==> config.mk <==
export PLATFORM = ihp-sg13g2
export DESIGN_NAME = uart_rx_frame_ctrl
export DESIGN_NICKNAME = d
export VERILOG_FILES = /design/src/rtl/uart_rx_frame_ctrl.sv
export SDC_FILE = /design/constraint.sdc
export NUM_CORES = 1
export LEC_CHECK = 0
export BUFFER_PORTS_ARGS = -buffer_cell sg13g2_buf_2
export CAP_MARGIN = 10
export CORE_ASPECT_RATIO = 0.5
export CORE_UTILIZATION = 35
export DETAILED_ROUTE_END_ITERATION = 10
export PLACE_DENSITY = 0.62
export SLEW_MARGIN = 10
export SYNTH_ARGS = -nofsm -noshare
export SYNTH_HDL_FRONTEND = slang
export SYNTH_SLANG_ARGS = --single-unit
==> constraint.sdc <==
create_clock -name clk -period 1.6 [get_ports clk]
set_input_delay 0.16 -clock clk [delete_from_list [all_inputs] [get_ports clk]]
set_output_delay 0.16 -clock clk [all_outputs]
set_load 0.05 [all_outputs]
==> src/rtl/uart_rx_frame_ctrl.sv <==
// Frame controller behind uart_rx: delimits SOF/LEN/payload/XOR frames, buffers the payload,
// holds a checked frame for the decoder until acknowledged, and pulses one error flag per fault.
module uart_rx_frame_ctrl #(
   parameter int unsigned   MAX_LEN        = 16,
   parameter int unsigned   TIMEOUT_CYCLES = 100000,
   parameter logic [7:0]    SOF_BYTE       = 8'hA5,
   localparam int unsigned  ADDR_W         = (MAX_LEN > 1) ? $clog2(MAX_LEN) : 1
) (
   input  logic              clk,
   input  logic              rst,
   input  logic [7:0]        rx_data,
   input  logic              rx_valid,
   output logic              frame_valid,
   output logic [7:0]        frame_len,
   input  logic [ADDR_W-1:0] rd_addr,
   output logic [7:0]        rd_data,
   input  logic              frame_ack,
   output logic              busy,
   output logic              err_chk,
   output logic              err_len,
   output logic              err_timeout,
   output logic              err_overrun
);

   localparam int unsigned TO_W  = (TIMEOUT_CYCLES > 1) ? $clog2(TIMEOUT_CYCLES) : 1;
   localparam int unsigned DEPTH = 1 << ADDR_W;

   typedef enum logic [2:0] {
      S_IDLE,
      S_LEN,
      S_PAYLOAD,
      S_CHK,
      S_HOLD
   } state_t;

   state_t            state_q, state_d;
   logic [7:0]        len_q, len_d;
   logic [7:0]        cnt_q, cnt_d;
   logic [7:0]        xor_q, xor_d;
   logic [TO_W-1:0]   tmo_q, tmo_d;
   logic              frame_valid_q, frame_valid_d;
   logic              busy_q, busy_d;
   logic              err_chk_q, err_chk_d;
   logic              err_len_q, err_len_d;
   logic              err_timeout_q, err_timeout_d;
   logic              err_overrun_q, err_overrun_d;
   logic              wr_en;
   logic              in_frame;
   logic [7:0]        mem [DEPTH];

   always_comb begin
      state_d       = state_q;
      len_d         = len_q;
      cnt_d         = cnt_q;
      xor_d         = xor_q;
      tmo_d         = '0;
      err_chk_d     = 1'b0;
      err_len_d     = 1'b0;
      err_timeout_d = 1'b0;
      err_overrun_d = 1'b0;
      wr_en         = 1'b0;
      in_frame      = (state_q == S_LEN) || (state_q == S_PAYLOAD) || (state_q == S_CHK);

      if (in_frame && !rx_valid) begin
         tmo_d = tmo_q + 1'b1;
      end

      case (state_q)
         S_IDLE: begin
            if (rx_valid && (rx_data == SOF_BYTE)) begin
               state_d = S_LEN;
            end
         end
         S_LEN: begin
            if (rx_valid) begin
               if ((rx_data != 8'd0) && (rx_data <= 8'(MAX_LEN))) begin
                  len_d   = rx_data;
                  xor_d   = rx_data;
                  cnt_d   = '0;
                  state_d = S_PAYLOAD;
               end else begin
                  err_len_d = 1'b1;
                  state_d   = S_IDLE;
               end
            end
         end
         S_PAYLOAD: begin
            if (rx_valid) begin
               wr_en = 1'b1;
               xor_d = xor_q ^ rx_data;
               cnt_d = cnt_q + 8'd1;
               if (cnt_q == (len_q - 8'd1)) begin
                  state_d = S_CHK;
               end
            end
         end
         S_CHK: begin
            if (rx_valid) begin
               if (rx_data == xor_q) begin
                  state_d = S_HOLD;
               end else begin
                  err_chk_d = 1'b1;
                  state_d   = S_IDLE;
               end
            end
         end
         S_HOLD: begin
            // Bytes arriving while a frame is held are dropped, even on the ack cycle.
            err_overrun_d = rx_valid;
            if (frame_ack) begin
               state_d = S_IDLE;
            end
         end
         default: state_d = S_IDLE;
      endcase

      if (in_frame && !rx_valid && (tmo_q == TO_W'(TIMEOUT_CYCLES - 1))) begin
         err_timeout_d = 1'b1;
         state_d       = S_IDLE;
      end

      if (state_d == S_IDLE) begin
         cnt_d = '0;
         xor_d = '0;
      end
      if ((state_d == S_IDLE) || (state_d == S_HOLD)) begin
         tmo_d = '0;
      end

      frame_valid_d = (state_d == S_HOLD);
      busy_d        = (state_d == S_LEN) || (state_d == S_PAYLOAD) || (state_d == S_CHK);
   end

   always_ff @(posedge clk or posedge rst) begin
      if (rst) begin
         state_q       <= S_IDLE;
         len_q         <= '0;
         cnt_q         <= '0;
         xor_q         <= '0;
         tmo_q         <= '0;
         frame_valid_q <= 1'b0;
         busy_q        <= 1'b0;
         err_chk_q     <= 1'b0;
         err_len_q     <= 1'b0;
         err_timeout_q <= 1'b0;
         err_overrun_q <= 1'b0;
      end else begin
         state_q       <= state_d;
         len_q         <= len_d;
         cnt_q         <= cnt_d;
         xor_q         <= xor_d;
         tmo_q         <= tmo_d;
         frame_valid_q <= frame_valid_d;
         busy_q        <= busy_d;
         err_chk_q     <= err_chk_d;
         err_len_q     <= err_len_d;
         err_timeout_q <= err_timeout_d;
         err_overrun_q <= err_overrun_d;
      end
   end

   always_ff @(posedge clk) begin
      if (wr_en) begin
         mem[cnt_q[ADDR_W-1:0]] <= rx_data;
      end
   end

   assign rd_data     = mem[rd_addr];
   assign frame_valid = frame_valid_q;
   assign frame_len   = len_q;
   assign busy        = busy_q;
   assign err_chk     = err_chk_q;
   assign err_len     = err_len_q;
   assign err_timeout = err_timeout_q;
   assign err_overrun = err_overrun_q;

endmodule
==> results.txt, run 1 <==
Clock transition at the register clock pins on the worst setup and hold paths after CTS: 0.02 ns. The finished layout holds 946 standard cells, fillers aside. The number of nets at the end of the flow was 949; the initial core utilization was 36.1%.

The initial antenna violation count is 0, and the highest ir drop seen on vdd is 12.5 mV. Kind of path behind the tightest hold check: input pin to flop. The number of global-route vias before repair is 6382, and the total number of vias is 5878. After synthesis, the most frequently instantiated cells are dfrbpq_1 (177), mux2_1 (134), buf_1 (48). Endpoint type of the worst setup path: a flop.

In this run the horizontal extent of the chip is 339 um. For the synthesized netlist cell count, the log shows 711. The tools report the detailed-route wire length as 28300 um.

Setup violations remaining at the end of the flow were counted as 0. At the end of routability-driven placement, the weighted congestion stood at 0.453. By area the synthesized netlist is led by dfrbpq_1 (54%), mux2_1 (15%), mux4_1 (9.4%).

The tools report the total track usage as 6.00%. The number of diodes was 0. The worst setup path is launched from a flop. Including well taps, the total number of placed cells is 880. The post-synthesis cell type with the largest combined area was dfrbpq_1. The tree is rooted in a buf_16. The worst setup skew after layout was 0.00978 ns; the via-per-instance ratio was 6.21. The die height was 187 um. The die covers 63300 sq um. The leakage power summed over all cells came out at 1700 nW. After filler insertion, the fill cell instance count of the layout stands at 2548. In this run the count of I/O pins placed on the die edge is 38.

The logs give 0 for the number of hold violations in the final report and 0 for the max-cap check violation count. Setup total negative slack on the finished layout was measured at 0 ns. After synthesis, flip-flops and latches occupy 53.7% of the total area. Relative to the synthesized area, the layout overhead comes to 22.4%. The share of the cycle needed by the critical path after routing is 92.9%, and the number of DRC markers in iteration 0 is 279. The longest clock path from root to sink contains 3 buffers. Total of warnings raised by yosys: 1.

Measured against its own limit, the worst slew margin works out to 87.1%. The tools report the clock insertion delay at the later pin of the skew report as 0.29 ns. Along the worst path, the maximum fanout reaches 8.

The run finished, with violations left. For this run, design rule violations remaining after detail routing come to 0. Setup repair after global routing left no endpoint under its margin.

After synthesis, the netlist uses 35 different library cells. After legalization and detailed placement, the total HPWL measured 20400 um. Of the post-synthesis cell area, the dominant cell type holds 53.7%.

The final reports fail on max-fanout violations. The max-fanout violation count is 1. In this run the remaining antenna-violating nets after routing total 0. The final critical path time including I/O delays and setup is 1.49 ns. For the global route total overflow, the log shows 0. The global-route wire length before repair is 44400 um. The mapped netlist covers 16100 sq um. In this run, CTS created clock tree buffers numbering 49. TritonCTS built the clock tree. The count of pins over their slew limit was 0.

In this run the mean area of a mapped cell was 22.7 sq um. The share of cells above drive strength 1 works out to 12.7%. Most repeated cell in the gate-level netlist after synthesis: dfrbpq_1.

The largest net degree at the start of global routing came out at 17. The maximum clock frequency is 673 MHz, and the number of clock sinks is 177. The number of placement rows was 39. The logs give 0 for the count of inserted tapcells and 0.0611 ns for the post-route worst hold slack.

The total number of H-tree levels is 5, and the number of synthesized register bits is 177. The required arrival time at the worst endpoint is 1.77 ns, and the power per cell area is 634 nW/um^2. For this run, the leading register cell type out of synthesis is dfrbpq_1. At the pin with the least slew margin, the transition time is 0.323 ns. The area of the core region came out at 44700 sq um. The first TritonRoute pass finished after 4 iterations. During placement, the flow inserted port buffers numbering 37.

The critical path in this run is classified as flop to flop. After detailed routing, the average wire length per cell comes to 29.9 um. At the worst endpoint, the arrival time is 1.66 ns.
[report_power, final]
part	switching (W)	internal, W
combinational	0.000170	0.000152
clock	0.00171	0.00446
sequential	0.00000429	0.00602
total	0.00188	0.0106
[worst paths after layout]
kind,startpoint,end,slack (ns),cells past startpoint
min in group asynchronous,rst,tmo_q[9]$_DFF_PP0_,0.19,2
hold / removal,rx_valid,err_overrun$_DFF_PP0_,0.06,3
max in group asynchronous,rst,frame_len[0]$_DFFE_PP0P_,0.95,4
setup reg to reg,state_q[1]$_DFF_PP0_,mem[14][1]$_DFFE_PP_,0.11,6
hold reg to reg,mem[3][2]$_DFFE_PP_,mem[3][2]$_DFFE_PP_,0.29,2
setup / recovery,state_q[1]$_DFF_PP0_,mem[14][1]$_DFFE_PP_,0.11,6
[cell type report]
| cell class | instances | area [sq um] | area share (%) |
|---|---|---|---|
| inverter | 17 | 92.5 | 0.469 |
| timing repair buffer | 118 | 1030 | 5.21 |
| multi-input combinational | 442 | 6720 | 34.0 |
| clock buffer | 49 | 2220 | 11.3 |
| sequential | 177 | 8670 | 43.9 |
| tie | 128 | 929 | 4.70 |
| clock inverter | 15 | 81.6 | 0.413 |
[critical path, cell delays in order (launching register included)]
cell	delay, ns
dfrbpq_1	0.21
nor2b_1	0.22
and2_1	0.22
and3_1	0.22
nor2b_1	0.13
buf_2	0.18
mux2_1	0.19
[state kept, by name, summed over array words and instances (netlist names)]
register,flops
cnt_q,8
mem,128
busy,1
err_timeout,1
frame_len,8
xor_q,8
err_len,1
state_q,2
err_chk,1
tmo_q,17
frame_valid,1
err_overrun,1
[metrics by stage]
| step | setup WS [ns] | utilization [%] | power, W | instance area, sq um |
|---|---|---|---|---|
| 3_3_place_gp | 0.0239 | 39.0 | 0.00638 | 17400 |
| 4_1_cts | 0.0465 | 44.1 | 0.0126 | 19700 |
| 6_report | 0.114 | 44.2 | 0.0125 | 19700 |
| 3_5_place_dp | 0.00114 | 39.0 | 0.00638 | 17400 |
| 2_1_floorplan | 0.154 | - | 0.00631 | 17100 |
| 5_1_grt | 0.0251 | 44.2 | 0.0128 | 19700 |
[logic make-up (layout without fill, tap and decap cells)]
family	Yosys count	in the layout	synth area share [%]
AND/OR/NAND/NOR	184	184	10.8
flip-flops	177	177	53.7
multiplexers	174	174	24.5
buffers and inverters	91	199	4.58
AO/OA/AOI/OAI	53	53	3.61
XOR/XNOR	31	31	2.79
other	1	128	0.0450
[cell usage in the layout, fill, tap and decap left out, types with 3 or more instances in the layout]
cell        n
dfrbpq_1  177
mux2_1    134
tiehi     128
buf_2      60
buf_1      53
buf_16     49
mux4_1     40
nand2_1    37
inv_1      32
nor2_1     26
xnor2_1    24
nor3_1     24
nand4_1    22
o21ai_1    18
nand3_1    13
a21o_1     12
and2_1     11
nor2b_1    10
nor4_1     10
a21oi_1     9
a221oi_1    9
xor2_1      7
nand2b_1    6
a22oi_1     5
or3_1       5
and4_1      4
nand3b_1    3
or4_1       3
nor3_2      3
buf_8       3
[per-layer routing]
metal	up-vias	wire [um]	global-route usage (%)
Metal5	-	0	0
Metal2	2730	15200	14.7
Metal3	70	12800	9.87
Metal4	0	372	0
Metal1	3078	-	-
[repair_timing]
item                       CTS  global route
gates resized for setup      0             1
hold buffers                 0             0
setup endpoints to repair    0            16
setup buffers                0             2
Note: power is estimated with default switching activity, not from simulation.
==> inputs of run 2 (changes only) <==
HOLD_SLACK_MARGIN = 0.08   (was not set)
==> run 2 against run 1 <==
Final area is essentially flat. Sequential share of layout area is essentially flat. Maximum frequency grew 0.13%. Combinational power is essentially flat. Final cell count increased by 0.11%. Sequential cell count is the same. Global-route usage unchanged. Clock-buffer cell count is the same. The flow still finishes with violations (max-fanout violations). Non-clock buffer count grew 1.
==> results.txt, run 2 (synthesis results as in run 1) <==
The run gives 674 MHz as the maximum clock frequency. The count of buffering cells on the critical path with inverters included was 1. The share of cells above drive strength 1 was 12.7%. The number of global-route vias before repair was 6382; the final estimated routing congestion in global placement was 0.453. Walking the worst path, the cells encountered are nor2b_1, and2_1, and3_1, nor2b_1, buf_2, mux2_1. The number of flip-flops under the largest register name is 128, and the via-per-instance ratio is 6.22.

The initialized floorplan defines 39 standard-cell rows. Counting along the longest clock path gives a buffer depth of 3. The logs give 0 for the number of hold violations in the final report and 49 for the total clock buffers created by CTS.

The max-fanout violation count is 1, and the number of diodes is 0. For the number of placed I/O pins, the log shows 38. Net switching is 15.1% of the power. TritonCTS built the clock tree.

The gate family responsible for the most delay along the worst path is simple AND/OR/NAND/NOR gates. The die covers 63300 sq um. The global-route wire length before repair came out at 44400 um. Max-cap check violation count: 0.

Root cell of the clock tree: buf_16. For this block, the routed nets add up to 28300 um of wire. The run finished, with violations left. The count of pins over their slew limit came out at 0. The highest ir drop seen on vdd was 12.5 mV. Total power for the finished layout comes to 0.0125 W. The worst setup path is launched from a flop. In this run the static leakage power is 1700 nW. The final critical path takes up 92.8% of the cycle.

Relative contribution of sequential cells to total power: 48.1%. The tools report the endpoint type of the worst setup path as a flop. In this run the worst path has a maximum fanout of 8. The cell at the slowest stage of the critical path is nor2b_1. The cell-internal power is 0.0106 W, and the worst slew slack as a fraction of its limit is 87.2%. On the worst path, the slowest cell contributes a delay of 0.22 ns. The horizontal extent of the die is 339 um. The final critical path time including I/O delays and setup was 1.48 ns; the required arrival time at the worst endpoint was 1.77 ns. The initial utilization of the core area, before any placement, comes to 36.1%. Entering global routing, the biggest net connects 17 pins. Summing over every cut layer, the via total after detailed routing is 5895. The logs give 49.3% for the part of the total power dissipated in the clock network and 177 for the number of clock sinks. In this run the number of H-tree levels came out at 5. The core region is 44700 sq um. Dividing the detail-routed wire length by the instance count gives 29.9 um. Clock-pin slew was measured on the worst setup and hold paths at 0.02 ns.

The run gives 2.6% as the combinational share of power. Setup repair after global routing left no endpoint under its margin. At the pin with the least slew margin, the transition time is 0.321 ns.

Across every metal layer, demand over resource in global routing totals 6.00%. After routing, the total negative slack on setup checks comes to 0 ns. In the final layout, the multi-input gates occupy 6720 sq um. The register-to-register path setup slack is 0.12 ns.

Setup violations remaining at the end of the flow were counted as 0. For the number of nets at the end of the flow, the log shows 950. Measured along the y axis, the die boundary spans 187 um. The global route total overflow was 0. Compared with the post-synthesis result, the final layout area differs by 22.5%.

The kind of path behind the tightest hold check is input pin to flop. The logs give 0.00920 ns for the worst setup skew after layout and 0 for the count of inserted tapcells. Once detailed placement completed, the half-perimeter wirelength came to 20400 um. For this run, design rule violations remaining after detail routing come to 0. The power per cell area is 633 nW/um^2, and the clock insertion delay at the later pin of the skew report is 0.29 ns. STA puts the critical path data arrival time at 1.65 ns. Net switching power: 0.00189 W. The top cell types in the final layout, fill and taps aside, are dfrbpq_1 (177), mux2_1 (134), tiehi (128), buf_2 (60), buf_1 (53).

The count of input and output buffers is 37. The tools report the remaining antenna violation count after routing as 0. The checks that failed: max-fanout violations. The logs give 0 for the initial antenna violation count and 8670 sq um for the footprint of the flip-flops and latches. In this design, the critical path's most frequently occurring cell is nor2b_1. The tools report the detailed-router iteration count before antenna repair as 4.

The library cell used most frequently in the layout, excluding fill and tap cells, is dfrbpq_1. The logs give 2548 for the fill cell total of the finished layout and 283 for the number of DRC markers in iteration 0. The worst setup path is of the flop to flop kind.
## run 2: cell types whose count changed in the layout (fill, tap and decap cells not counted)
cell           delta
dlygate4sd3_1     +1
## run 2: cell type report
cell class | instances | area share [%]
Sequential cell | 177 | 43.9
Multi-Input combinational cell | 442 | 34.0
Clock buffer | 49 | 11.2
Timing Repair Buffer | 119 | 5.29
Tie cell | 128 | 4.70
Inverter | 17 | 0.468
Clock inverter | 15 | 0.413
## run 2: power by group through the flow
stage          combinational [W]  clock [W]  sequential (W)
2_1_floorplan           0.000241          0         0.00606
3_3_place_gp            0.000315          0         0.00606
3_5_place_dp            0.000318          0         0.00606
4_1_cts                 0.000321    0.00622         0.00602
5_1_grt                 0.000352    0.00641         0.00602
6_report                0.000324    0.00617         0.00602
## run 2: final timing paths
| kind | from | endpoint | depth (start not counted) |
|---|---|---|---|
| min in group asynchronous | rst | tmo_q[9]$_DFF_PP0_ | 2 |
| worst max-delay path | state_q[1]$_DFF_PP0_ | mem[14][1]$_DFFE_PP_ | 6 |
| worst max register to register | state_q[1]$_DFF_PP0_ | mem[14][1]$_DFFE_PP_ | 6 |
| max in group asynchronous | rst | frame_len[0]$_DFFE_PP0P_ | 4 |
| worst min-delay path | rx_valid | state_q[1]$_DFF_PP0_ | 4 |
| worst min register to register | mem[3][2]$_DFFE_PP_ | mem[3][2]$_DFFE_PP_ | 2 |
## run 2: timing repair
action / 4_1_cts / 5_1_grt
setup buffers: 0 / 2
resized for setup: 0 / 1
hold endpoints to repair: 1 / 0
hold buffers: 1 / 0
endpoints found under the setup margin: 0 / 16
## run 2: metal layers
layer / wire, um / vias to the layer above / track usage, %
Metal2: 15200 / 2746 / 14.7
Metal1: - / 3080 / -
Metal4: 387 / 2 / 0
Metal3: 12700 / 67 / 9.87
Metal5: 44 / - / 0
## run 2: tightest hold or removal path, cell delays in order
cell     delay (ns)
buf_2          0.07
nand2_1        0.05
nand3_1        0.05
a21oi_1        0.06
## run 2: stage by stage
step	util (%)	cell area, sq um	std cells	worst slack (ns)	hold slack, ns
6_report	44.2	19800	947	0.116	0.137
2_1_floorplan	-	17100	838	0.154	0.247
3_3_place_gp	39.0	17400	880	0.0239	0.278
5_1_grt	44.2	19800	947	0.0251	0.140
4_1_cts	44.2	19700	945	0.0465	0.123
3_5_place_dp	39.0	17400	880	0.00114	0.286
==> inputs of run 3 (changes only) <==
--- a/config.mk
+++ b/config.mk
@@ -12,3 +12,4 @@
 export DETAILED_ROUTE_END_ITERATION = 10
-export HOLD_SLACK_MARGIN = 0.08
+export HOLD_SLACK_MARGIN = 0.12
+export MAX_ROUTING_LAYER = Metal4
 export PLACE_DENSITY = 0.62
--- a/constraint.sdc
+++ b/constraint.sdc
@@ -3,2 +3,2 @@
 set_output_delay 0.16 -clock clk [all_outputs]
-set_load 0.05 [all_outputs]
+set_load 0.005 [all_outputs]
==> run 3 against run 2 <==
The flow still finishes with violations (max-fanout violations). Core utilization increased by 0.053 points. Critical path depth is 1 higher. Total power is 0.18% lower. Sequential cell count unchanged. Largest cell class unchanged. Via count decreased by 0.76%. First-iteration DRC count down 0.71%. Non-clock buffer count is 8 higher. Maximum frequency decreased by 0.47%. Die area stayed put. Routed wire length decreased by 0.39%. Sequential share of layout area fell by 0.052 points.
==> results.txt, run 3 (synthesis results as in run 1) <==
The clock transition at the register clock pins on the worst setup and hold paths after CTS came out at 0.02 ns. The core region is 44700 sq um. The final reports fail on max-fanout violations.

The most critical setup path has its startpoint at frame_valid$_DFF_PP0_. Detailed routing placed a total of 609 um of wire on Metal4. STA puts the critical path data required time at 1.75 ns.

The repair_antennas step left the layout with diodes totalling 0. In this run the core area contains 39 standard-cell rows. Entering global routing, the biggest net connects 17 pins. The tools report the initial antenna violation count as 0.

Metal3 wirelength from detailed routing: 12400 um. The critical path launch point type is a flop. For the worst flop-to-flop path, the logic depth is 7. Kind of critical path: flop to flop.

No sink is reached through more buffers than the 3 on the longest clock path. Dividing the detail-routed wire length by the instance count gives 29.6 um. TritonCTS built the clock tree. The worst register-to-register path has a setup slack of 0.11 ns. Following the worst setup path forward leads to its endpoint at cnt_q[6]$_DFFE_PP0P_. The later pin in the worst-skew pair is clocked with a latency of 0.29 ns. After layout, the design draws a total of 0.0125 W.

The initial core utilization is 36.1%, and the total placed instance area is 17500 sq um. The number of flip-flops under the largest register name was 128; the horizontal extent of the die was 339 um. Counting every sink on the clock net gives 177. The tools report the final estimated routing congestion in global placement as 0.560. After detailed routing, the number of remaining DRC violations is 0. The worst slew slack as a fraction of its limit is 85.9%, and the count of pins over their slew limit is 0. Data arrives at the worst endpoint at 1.64 ns. Kind of path behind the tightest hold check: input pin to flop. At the placement stage, the worst setup path has a slack of 0.0161 ns. The detailed placer's ending HPWL is 20900 um, and the detailed-route wire length is 28200 um. The run finished, with violations left. The logs give 0 for the number of hold violations in the final report and 0 for the count of inserted tapcells.

Total negative slack for setup checks: 0 ns. The count of cells in the finished layout, fillers not included, comes to 955. In the layout the commonest cells are dfrbpq_1 (177), mux2_1 (134), tiehi (128), buf_1 (66), buf_2 (58). The number of nets at the end of the flow is 958. Summing all non-filler instances in the final layout gives an area of 19800 sq um. Total number of H-tree levels: 5. The worst setup path is captured at a flop. Max-fanout violation count: 1. The final critical path time including I/O delays and setup works out to 1.49 ns.

The transition time at the pin with the least slew margin was 0.354 ns; the number of global-route vias before repair was 6399. In this run the critical register-to-register path is launched from frame_valid$_DFF_PP0_. For the least setup slack across all paths after layout, the log shows 0.109 ns.

In this run the power density over the cells is 631 nW/um^2. The library cell used most frequently in the layout, excluding fill and tap cells, is dfrbpq_1. Timing would allow up to 671 MHz. The endpoint identified for the worst register-to-register timing path is cnt_q[6]$_DFFE_PP0P_. In this run the remaining antenna-violating nets after routing total 0. Across the VDD grid, the largest voltage drop is 16.8 mV.

In the global route stage, overall resource usage came out at 8.42%. The leakage power summed over all cells was 1700 nW; the max-cap check violation count was 0. Setup repair after global routing left no endpoint under its margin. Using the TritonRoute via totals, the vias-per-cell ratio works out to 6.13.

Setup violations remaining at the end of the flow were counted as 0. The first global-routing pass estimated 44500 um of wire. Global routing finished with a remaining overflow of 0. The share of cells above drive strength 1 came out at 12.0%. The number of DRC markers in iteration 0 is 281, and the share of the cycle needed by the critical path after routing is 93.2%. For this run, the detailed router's first-pass iteration total came to 4. The routed layout has 5850 vias. The count of input and output buffers was 37; the worst setup skew after layout was 0.00543 ns. The die height is 187 um, and the die area is 63300 sq um.

Along the worst path, the maximum fanout reaches 8. The run gives 49 as the total clock buffers created by CTS. The detailed-routing wirelength on Metal2 came out at 15200 um. In this run the clock root is driven by a buf_16. The synthesis-to-layout area growth was 22.6%.

The count of placed standard cells including taps was 889. Number of placed I/O pins: 38.
[run 3: cell types whose count changed in the layout (fill, tap and decap cells not counted), sizes merged]
cell / before / now
buf: 167 / 175
[run 3: report_power, final]
part,internal (W),switching (W)
combinational,0.000152,0.000168
sequential,0.00602,0.00000471
clock,0.00446,0.00169
[run 3: how the worst min path moves through the flow]
| stage | from | end | slack (ns) | cells after the start |
|---|---|---|---|---|
| 2_1_floorplan | rx_valid | err_overrun$_DFF_PP0_ | 0.25 | 2 |
| 3_3_place_gp | mem[3][0]$_DFFE_PP_ | mem[3][0]$_DFFE_PP_ | 0.28 | 2 |
| 3_5_place_dp | mem[3][0]$_DFFE_PP_ | mem[3][0]$_DFFE_PP_ | 0.28 | 2 |
| 4_1_cts | rx_valid | state_q[1]$_DFF_PP0_ | 0.12 | 4 |
| 5_1_grt | rx_valid | state_q[1]$_DFF_PP0_ | 0.13 | 4 |
| 6_report | rx_data[2] | mem[3][2]$_DFFE_PP_ | 0.14 | 3 |
[run 3: routing by layer]
metal / vias up / part of all wire, % / track usage, %
Metal1: 3101 / - / -
Metal2: 2677 / 54 / 15.2
Metal3: 72 / 44 / 9.64
Metal4: 0 / 2.2 / 0.0210
Metal5: - / 0 / -
[run 3: worst max-delay path: stages, from the launching register on]
cell and delay, ns:
dfrbpq_1 0.20, nor2b_1 0.16, buf_1 0.18, nand4_1 0.29
o21ai_1 0.19, buf_2 0.13, nor3_2 0.08, o21ai_1 0.12
[run 3: final cells by class]
type	instances	area (sq um)
Tie cell	128	929
Fill cell	2530	24900
Multi-Input combinational cell	442	6720
Clock inverter	15	81.6
Inverter	17	92.5
Clock buffer	49	2220
Timing Repair Buffer	127	1070
Sequential cell	177	8670
[run 3: what timing repair did]
action                     in CTS  in global routing
hold buffers                    1                  0
hold endpoints to repair        1                  0
setup endpoints to repair       0                 14
setup buffers                   0                  1
resized for setup               0                  1
[run 3: stage by stage]
step / utilization, % / hold WS (ns)
floorplan: - / 0.247
global placement: 39.0 / 0.278
finish: 44.3 / 0.138
CTS: 44.2 / 0.123
detailed placement: 39.0 / 0.284
global route: 44.3 / 0.125
